<file path="src/rtl/ras_pkg.sv">
// Shared types and constants for the checkpointed return-address stack.
package ras_pkg;

  typedef enum logic [1:0] {
    NOP  = 2'd0,
    PUSH = 2'd1,
    POP  = 2'd2,
    REPL = 2'd3
  } ras_op_e;

  localparam int STAT_W = 16;

  function automatic logic [STAT_W-1:0] sat_inc(input logic [STAT_W-1:0] v);
    return (v == {STAT_W{1'b1}}) ? v : v + 1'b1;
  endfunction

endpackage

</file>
<file path="src/rtl/ras_ckpt_file.sv">
// Checkpoint queue for ras_ckpt: circular slot array with head (oldest) and tail (next free).
// Pointers carry one extra wrap bit so a full queue is distinguishable from an empty one.
module ras_ckpt_file #(
  parameter int NCKPT = 4,
  parameter int DW    = 8,
  parameter int IW    = $clog2(NCKPT)
) (
  input  logic          clk,
  input  logic          reset,
  input  logic          i_req,
  input  logic          i_commit,
  input  logic          i_restore,
  input  logic [IW-1:0] i_restore_id,
  input  logic [DW-1:0] i_data,
  output logic          o_ready,
  output logic [IW-1:0] o_id,
  output logic          o_rst_ok,
  output logic [DW-1:0] o_rst_data
);

  localparam logic [IW:0] OCC_FULL = (IW+1)'(NCKPT);

  logic [DW-1:0] r_slot [NCKPT];
  logic [IW:0]   r_head;
  logic [IW:0]   r_tail;
  logic [IW:0]   w_occ;
  logic [IW-1:0] w_off;
  logic          w_alloc;
  logic          w_take;

  assign w_occ      = r_tail - r_head;
  assign o_ready    = (w_occ != OCC_FULL);
  assign o_id       = r_tail[IW-1:0];
  // Age of the requested slot relative to the oldest; live when younger than occupancy.
  assign w_off      = i_restore_id - r_head[IW-1:0];
  assign w_alloc    = ({1'b0, w_off} < w_occ);
  assign o_rst_ok   = i_restore && w_alloc;
  assign o_rst_data = r_slot[i_restore_id];
  assign w_take     = i_req && o_ready && !o_rst_ok;

  always_ff @(posedge clk) begin
    if (reset) begin
      r_head <= '0;
      r_tail <= '0;
    end else if (o_rst_ok) begin
      r_tail <= r_head + {1'b0, w_off};
      // Rolling back to the oldest slot empties the queue, so a commit has nothing to release.
      if (i_commit && (w_off != '0))
        r_head <= r_head + 1'b1;
    end else begin
      if (w_take)
        r_tail <= r_tail + 1'b1;
      if (i_commit && (w_occ != '0))
        r_head <= r_head + 1'b1;
    end
  end

  always_ff @(posedge clk) begin
    if (!reset && w_take)
      r_slot[r_tail[IW-1:0]] <= i_data;
  end

endmodule

</file>
<file path="src/rtl/ras_ckpt.sv">
// Return-address stack with checkpoint/restore; optional event counters under RAS_CKPT_STATS_EN.
// Without the macro the counter ports are tied to zero and no counter flops exist.
module ras_ckpt
  import ras_pkg::*;
#(
  parameter int WIDTH = 32,
  parameter int DEPTH = 16,
  parameter int NCKPT = 4
) (
  input  logic                     clk,
  input  logic                     reset,
  input  logic                     push,
  input  logic                     pop,
  input  logic [WIDTH-1:0]         din,
  output logic [WIDTH-1:0]         dout,
  output logic                     empty,
  input  logic                     ckpt_req,
  output logic                     ckpt_ready,
  output logic [$clog2(NCKPT)-1:0] ckpt_id,
  input  logic                     commit,
  input  logic                     restore,
  input  logic [$clog2(NCKPT)-1:0] restore_id,
  output logic [STAT_W-1:0]        ovf_cnt,
  output logic [STAT_W-1:0]        unf_cnt,
  output logic [STAT_W-1:0]        rst_cnt
);

  localparam int AW = $clog2(DEPTH);
  localparam int CW = AW + 1;
  localparam int SW = AW + CW + WIDTH;
  localparam logic [CW-1:0] CNT_FULL = CW'(DEPTH);

  logic [WIDTH-1:0] r_mem [DEPTH];
  logic [AW-1:0]    r_tosp;
  logic [CW-1:0]    r_cnt;

  ras_op_e          w_op;
  logic [AW-1:0]    w_tosp_nx;
  logic [CW-1:0]    w_cnt_nx;
  logic             w_wr;
  logic [WIDTH-1:0] w_top_nx;
  logic             w_rst_ok;
  logic [SW-1:0]    w_rst_data;
  logic [AW-1:0]    w_sv_tosp;
  logic [CW-1:0]    w_sv_cnt;
  logic [WIDTH-1:0] w_sv_top;

  assign empty = (r_cnt == '0);
  assign dout  = empty ? '0 : r_mem[r_tosp];

  always_comb begin
    w_op = NOP;
    case ({push, pop})
      2'b10:   w_op = PUSH;
      2'b01:   w_op = POP;
      2'b11:   w_op = REPL;
      default: w_op = NOP;
    endcase
    if (w_rst_ok)
      w_op = NOP;
    // Replacing the top of an empty stack is just a push.
    if ((w_op == REPL) && empty)
      w_op = PUSH;
  end

  always_comb begin
    w_tosp_nx = r_tosp;
    w_cnt_nx  = r_cnt;
    w_wr      = 1'b0;
    case (w_op)
      PUSH: begin
        w_tosp_nx = r_tosp + 1'b1;
        w_cnt_nx  = (r_cnt == CNT_FULL) ? r_cnt : r_cnt + 1'b1;
        w_wr      = 1'b1;
      end
      POP: begin
        if (!empty) begin
          w_tosp_nx = r_tosp - 1'b1;
          w_cnt_nx  = r_cnt - 1'b1;
        end
      end
      REPL:    w_wr = 1'b1;
      default: ;
    endcase
  end

  // Top value as it will be after this cycle's stack operation, for the checkpoint snapshot.
  assign w_top_nx = w_wr ? din : r_mem[w_tosp_nx];

  ras_ckpt_file #(
    .NCKPT (NCKPT),
    .DW    (SW)
  ) u_ckpt_file (
    .clk          (clk),
    .reset        (reset),
    .i_req        (ckpt_req),
    .i_commit     (commit),
    .i_restore    (restore),
    .i_restore_id (restore_id),
    .i_data       ({w_tosp_nx, w_cnt_nx, w_top_nx}),
    .o_ready      (ckpt_ready),
    .o_id         (ckpt_id),
    .o_rst_ok     (w_rst_ok),
    .o_rst_data   (w_rst_data)
  );

  assign {w_sv_tosp, w_sv_cnt, w_sv_top} = w_rst_data;

  always_ff @(posedge clk) begin
    if (reset) begin
      r_tosp <= '0;
      r_cnt  <= '0;
    end else if (w_rst_ok) begin
      r_tosp <= w_sv_tosp;
      r_cnt  <= w_sv_cnt;
    end else begin
      r_tosp <= w_tosp_nx;
      r_cnt  <= w_cnt_nx;
    end
  end

  always_ff @(posedge clk) begin
    if (!reset) begin
      if (w_rst_ok)
        r_mem[w_sv_tosp] <= w_sv_top;
      else if (w_wr)
        r_mem[w_tosp_nx] <= din;
    end
  end

`ifdef RAS_CKPT_STATS_EN
  logic [STAT_W-1:0] r_ovf_cnt;
  logic [STAT_W-1:0] r_unf_cnt;
  logic [STAT_W-1:0] r_rst_cnt;
  logic              w_ovf;
  logic              w_unf;

  assign w_ovf = (w_op == PUSH) && (r_cnt == CNT_FULL);
  assign w_unf = (w_op == POP) && empty;

  always_ff @(posedge clk) begin
    if (reset) begin
      r_ovf_cnt <= '0;
      r_unf_cnt <= '0;
      r_rst_cnt <= '0;
    end else begin
      if (w_ovf)    r_ovf_cnt <= sat_inc(r_ovf_cnt);
      if (w_unf)    r_unf_cnt <= sat_inc(r_unf_cnt);
      if (w_rst_ok) r_rst_cnt <= sat_inc(r_rst_cnt);
    end
  end

  assign ovf_cnt = r_ovf_cnt;
  assign unf_cnt = r_unf_cnt;
  assign rst_cnt = r_rst_cnt;
`else
  assign ovf_cnt = '0;
  assign unf_cnt = '0;
  assign rst_cnt = '0;
`endif

endmodule

</file>
<file path="config.mk">
export PLATFORM = asap7
export DESIGN_NAME = ras_ckpt
export DESIGN_NICKNAME = d
export VERILOG_FILES = /design/src/rtl/ras_pkg.sv /design/src/rtl/ras_ckpt_file.sv /design/src/rtl/ras_ckpt.sv
export SDC_FILE = /design/constraint.sdc
export NUM_CORES = 1
export LEC_CHECK = 0
export ABC_AREA = 0
export CAP_MARGIN = 0
export CORE_UTILIZATION = 65
export CORNER = TC
export CTS_BUF_LIST = BUFx2_ASAP7_75t_R BUFx4_ASAP7_75t_R BUFx8_ASAP7_75t_R
export DETAILED_ROUTE_END_ITERATION = 8
export DONT_BUFFER_PORTS = 1
export PLACE_DENSITY = 0.85
export SYNTH_ARGS = -nofsm -noshare
export SYNTH_HDL_FRONTEND = slang
export SYNTH_HIERARCHICAL = 1
export SYNTH_MINIMUM_KEEP_SIZE = 0
export SYNTH_SLANG_ARGS = --single-unit
</file>
<file path="constraint.sdc">
# times in ps, capacitances in fF
create_clock -name clk -period 950 [get_ports clk]
set_input_delay 190 -clock clk [delete_from_list [all_inputs] [get_ports clk]]
set_output_delay 190 -clock clk [all_outputs]
set_load 5 [all_outputs]
</file>
Word-level counts from Yosys, hierarchy flattened. Memory sizes are Yosys's and may differ from the RTL's. A register that Yosys moved wholly into a read port is not among the register bits. Index checks and enable logic that the tools add are counted.

Bits in registers: 15. RAM bits: 676. Bits of input ports: 41. Logic and storage cells: 74. Memories kept: 2.

Memory list: r_mem (depth 16, bits a word 32, rd ports 2, clocked after Yosys merged registers in 1, write ports 1, RTL line ras_ckpt.sv:33) `logic [WIDTH-1:0] r_mem [DEPTH];`; u_ckpt_file.r_slot (depth 4, bits a word 41, rd ports 1, clocked after Yosys merged registers in 0, write ports 1, RTL line ras_ckpt_file.sv:23) `logic [DW-1:0] r_slot [NCKPT];`.

Add/subtract/negate cells: 9. $lt $le $gt $ge: 1. Eq/ne operators: 10. Multiplexer cells: 31. Reduce and logical (&&, ||, !) cells: 17.

Operators with widths (number): $mux W32 (3); $reduce_or A32 Y1 (1); $mux W4 (4); $mux W3 (5); $mux W5 (3); $mux W1 (11); $eq A2 B2 Y1 const B (5); $pmux W5 S2 (1); $pmux W4 S2 (1); $logic_and A1 B1 Y1 (7); $add A3 B1 Y3 const B (2); $pmux W2 S3 (1); $reduce_bool A2 Y1 (3); $add A5 B1 Y5 const B (1); $eq A5 B5 Y1 const B (1); $logic_not A5 Y1 (1); $sub A5 B1 Y5 const B (1); $add A4 B1 Y4 const B (1); $eq A2 B1 Y1 const B (2); $mux W2 (2); $sub A4 B1 Y4 const B (1); $add A3 B2 Y3 (1); $lt A2 B3 Y1 (1); $ne A3 B3 Y1 const B (1); other kinds (7) (8).

Depth between registers and ports, before layout.
Depth in word-level cells: 16. Mapped depth: 22. Gate-level depth less buffers: 17.

Cells and area by module. The synthesis kept the hierarchy.

Modules (own cells, without submodules): ras_ckpt (times used 1, cells an instance 3482, area each 443.319 sq um); ras_ckpt_file (times used 1, cells an instance 1030, area each 122.137 sq um).

Least setup slack after synthesis. OpenSTA, ideal clock, no wires.

Kind: input port to flip-flop. Start: input port restore_id[1]. End: memory u_ckpt_file/r_slot[0][22] (netlist name). Arrival: 750.3 ps. Required time: 944.3 ps. Setup slack: 194.1 ps. Stages: 20. Buffers on the path: 6. Cell sequence: BUFx3 -> XOR2x1 -> AO21x1 -> AOI21x1 -> OA31x2 -> BUFx2 -> INVx1 -> OA211x2 -> BUFx6f -> OA21x2 -> OA21x2 -> INVx2 -> BUFx3 -> BUFx3 -> BUFx2 -> AO21x1 -> AOI221x1 -> AO22x1 -> OR3x1 -> OA21x2.

Cells in the longest elaborated chain, start to end: 11. Elaborated cells between the ends (all ways): 20.

Ends and longest elaborated chain: start, declared (RTL line ras_ckpt.sv:22) `input logic [$clog2(NCKPT)-1:0] restore_id,`; $sub A2 B2 Y2 (*) (RTL line ras_ckpt_file.sv:35) `assign w_off = i_restore_id - r_head[IW-1:0];`; $lt A2 B3 Y1 (*) (RTL line ras_ckpt_file.sv:36) `assign w_alloc = ({1'b0, w_off} < w_occ);`; $logic_and A1 B1 Y1 (*) (RTL line ras_ckpt_file.sv:37) `assign o_rst_ok = i_restore && w_alloc;`; via w_rst_ok (RTL line ras_ckpt.sv:42) `logic w_rst_ok;`; $mux W2 (*) (RTL line ras_ckpt.sv:59) `if (w_rst_ok)`; $eq A2 B2 Y1 (RTL line ras_ckpt.sv:62) `if ((w_op == REPL) && empty)`; $logic_and A1 B1 Y1 (RTL line ras_ckpt.sv:62); $mux W2 (*) (RTL line ras_ckpt.sv:62); $eq A2 B2 Y1 or $eq A2 B1 Y1 (tied branches) (RTL line ras_ckpt.sv:70) `case (w_op)`; $pmux W4 S2 (*) (RTL line ras_ckpt.sv:70); via w_tosp_nx[1] (RTL line ras_ckpt.sv:38) `logic [AW-1:0] w_tosp_nx;`; $mem_v2 Z16 W32 (*); $mux W32 (*) (RTL line ras_ckpt.sv:88) `assign w_top_nx = w_wr ? din : r_mem[w_tosp_nx];`; via w_top_nx[22] (RTL line ras_ckpt.sv:41) `logic [WIDTH-1:0] w_top_nx;`; end, declared (RTL line ras_ckpt_file.sv:23).

The timed path passes the listed nets; every way through them passes the cells marked *.

Worst setup path in the final report.
Start: input port restore_id[1]. End: memory u_ckpt_file/r_slot[1][8] (netlist name).

Cells in the longest elaborated chain, start to end: 11. Elaborated cells between the ends (all ways): 20.

Ends and longest elaborated chain (RTL line): $sub A2 B2 Y2 (*) (ras_ckpt_file.sv:35); $lt A2 B3 Y1 (*) (ras_ckpt_file.sv:36); $logic_and A1 B1 Y1 (*) (ras_ckpt_file.sv:37); via w_rst_ok (ras_ckpt.sv:42); $mux W2 (*) (ras_ckpt.sv:59); $eq A2 B2 Y1 (ras_ckpt.sv:62); $logic_and A1 B1 Y1 (ras_ckpt.sv:62); $mux W2 (*) (ras_ckpt.sv:62); $eq A2 B2 Y1 or $eq A2 B1 Y1 (tied branches) (ras_ckpt.sv:70); $pmux W4 S2 or $reduce_or A2 Y1 (tied branches); $mem_v2 Z16 W32 or $mux W1 (tied branches); $mux W32 (*) (ras_ckpt.sv:88); via w_top_nx[8] (ras_ckpt.sv:41).

Marks and branches as above.

==> impl_results.md <==
- Worst path most repeated cell: OA21x2
- Delay-heaviest family, CP: compound AO/OA/AOI/OAI gates
- Startpoint Class: input port
- Slew Limit Fails: 0
- Total vias in the final route: 42.9k
- CTS HTree Levels: 3
- Mapped cell area: 565 um^2
- CP Class: input port to flip-flop
- Hold Buf Count CTS: 0
- Area Overhead vs Synth: 0.258%
- Footprint of the multi-input gates: 317 um^2
- Reg-to-reg setup timing slack: 64 ps
- Critical Path, Cell by Cell: BUFx24 > XOR2x1 > AO21x1 > AOI21x1 > OA31x2 > INVx1 > OA211x2 > OA21x2 > XNOR2x1 > INVx2 > AND2x2 > AOI221x1 > AO22x1 > OR3x1 > OA21x2
- Peak VDD IR: 6.24 mV
- GR M4 Demand/Resource: 8.08%
- Number of I/O pins: 125
- RD Place Congestion: 0.602
- Final period util: 95.9%
- Clk buf depth: 3
- Antenna viol nets, final: 0
- Register area share after synthesis: 35.6%
- Std cell rows: 108
- Setup TNS: 0 ps
- GR peak layer: M2
- Post-CTS setup buffers: 0
- Detailed Routing Iterations Pass 1: 5
- Width of the chip: 31.5 um
- Final WL: 14.7 mm
- # diodes: 0
- Final HPWL DP: 8.55 mm
- IO buf count: 0
- Maximum clock rate: 1100 MHz
- Slowest Stage Delay on Critical Path: 117 ps
- Top_reg_cell synth: DFFHQNx1
- Mean post-synth cell area: 0.125 um^2
- Cell Area, Placed: 545 um^2
- Global-route usage over all layers: 17.0%
- Hold Crit Class: flip-flop to flip-flop
- Critical path required time: 1034 ps
- Hold wc startpoint: r_mem[2][4]
- Hold Path End: r_mem[2][4]
- Ys async rst share: 0%
- FF+latch count, synth: 691
- Distinct cells, synth: 44
- Commonest non-fill, non-tap cell in the layout: DFFHQNx1
- Wire per inst: 3.24 um
- Setup violators final: 0
- Die Area: 992 um^2
- Crit path time final: 911 ps
- M3 GRT Util: 33.8%
- Initial Utilization: 65.9%
- Clk_skew: 7.27 ps
- Syn Inst Count: 4512
- Status: finished, final reports clean
- Post-Layout Inst Area: 567 um^2
- GR Util M2: 38.4%
- CTS tree: done
- Largest net degree at the start of global routing: 194
- 1st-iter DRT viols: 1190
- Clock Pin Slew Worst Setup and Hold Paths: 16 ps
- Worst-path fanout max: 124
- Max_slew headroom: 8.03%
- Most frequent cells in the layout: DFFHQNx1 (687), OA21x2 (647), AO21x1 (608)
- Worst setup path startpoint: restore_id[1]
- Worst R2R Start: u_ckpt_file/r_head[0]
- First-pass GRT wire length: 21.4 mm
- Crit Reg-Reg Endpoint: u_ckpt_file/r_slot[1][9]
- Critical Path Sink Type: flip-flop
- Leak: 497 nW
- CTS sink count: 691
- Clk root buf: BUFx8
- R2R cell count: 16
- Number of max-cap violations: 0
- RSZ-0062 raised after global routing: no
- Worst skew pair latency: 95 ps
- Buffers & Inverters on Critical Path: 3
- Hold Crit Depth: 1
- Core area: 858 um^2
- Worst-margin pin slew: 294 ps
- Power Dens Cells: 9990 nW/um^2
- Overflow after GRT: 0
- Die height: 31.5 um
- Drt drc: 0
- Nets: 4264
- Seq. cell area: 202 um^2
- Post-CTS sizing: 0
- Ratio of cells with drive above 1 in the final layout: 34.1%
- CP max-delay cell: AND2x2
- Vias in the first global route: 36.0k
- Vias per cell: 9.42
- Yosys warns: 33
- Fill cell count: 4427
- Total CTS buffers: 83
- Hold Vio Cnt, Final: 0
- Worst Path Arrival: 996 ps
## worst max-delay path by stage
stage | endpoint | cells after the start
5_1_grt | u_ckpt_file/r_slot[0][10] | 15
2_1_floorplan | u_ckpt_file/r_slot[0][22] | 20
6_report | u_ckpt_file/r_slot[1][8] | 15
3_3_place_gp | u_ckpt_file/r_slot[0][9] | 14
4_1_cts | u_ckpt_file/r_slot[0][5] | 16
3_5_place_dp | u_ckpt_file/r_slot[0][5] | 14
## sequential cells by signal (all words and copies together) (netlist names)
register,cells
r_tosp,4
u_ckpt_file/r_head,3
u_ckpt_file/r_tail,3
u_ckpt_file/r_slot,164
r_cnt,5
r_mem,512
## synthesized netlist by cell type (2+ instances only)
cell,n,area [um^2]
DFFHQNx1,691,201
OA21x2,647,66.0
AO21x1,608,53.2
NAND2x1,506,44.3
AND2x2,405,35.4
BUFx2,389,28.4
OR3x1,220,19.2
INVx1,187,8.18
AO221x1,150,21.9
OA211x2,117,13.6
AOI21x1,110,12.8
BUFx3,92,8.05
AO22x1,65,8.53
NOR2x1,65,5.69
OAI22x1,64,9.33
AND3x1,34,2.97
AOI221x1,32,6.53
AOI211x1,25,4.37
AO222x2,23,4.02
BUFx6f,12,1.75
XNOR2x2,12,1.92
OR4x1,8,0.816
OA31x2,7,1.53
OR2x2,6,0.525
BUFx4f,5,0.583
OAI21x1,4,0.467
AND4x1,3,0.306
AO31x2,3,0.700
INVx2,3,0.175
AO32x1,2,0.233
AOI22x1,2,0.292
INVx3,2,0.146
XOR2x2,2,0.321
## where the power goes
part / switching, mW / leakage (nW) / internal [mW]
combinational: 1.63 / 313 / 1.39
clock: 0.317 / 28.8 / 0.421
sequential: 0.329 / 155 / 1.57
total: 2.28 / 497 / 3.39
## metrics by stage
stage | cells | util, % | hold WS [ps] | power [mW] | setup WS [ps]
after CTS | 4553 | 66.0 | 56.1 | 5.59 | 88.2
after floorplan | 4559 | - | 53.6 | 4.59 | 194
after detailed placement | 4407 | 63.5 | 55.7 | 4.87 | 29.1
after global routing | 4554 | 66.1 | 57.0 | 5.79 | 35.6
final | 4554 | 66.1 | 55.7 | 5.66 | 38.7
after global placement | 4407 | 63.5 | 55.1 | 4.84 | 54.8
## layer usage
| metal | wire, um | share of wire [%] |
|---|---|---|
| M7 | 0 | 0 |
| M3 | 6880 | 47 |
| M2 | 4490 | 30 |
| M5 | 419 | 2.8 |
| M6 | 32 | 0.22 |
| M4 | 2910 | 20 |
## kinds of logic after synthesis
kind of cell / after synthesis / share of synthesized area (%)
other: 1 / 0.00774
buffers and inverters: 691 / 8.37
AND/OR/NAND/NOR: 1252 / 19.5
flip-flops: 691 / 35.6
adder cells (fa/ha/maj): 2 / 0.0593
AO/OA/AOI/OAI: 1859 / 36.0
XOR/XNOR: 16 / 0.459
## final cells by class
type / count / share of cell area, %
inverters: 193 / 1.54
flip-flops and latches: 691 / 35.6
multi-input cells: 3129 / 55.8
clock inverters: 11 / 0.126
clock buffers: 135 / 3.73
repair buffers: 76 / 1.44
tie cells: 48 / 0.370
well taps: 271 / 1.39
Note: power is estimated with default switching activity, not from simulation.
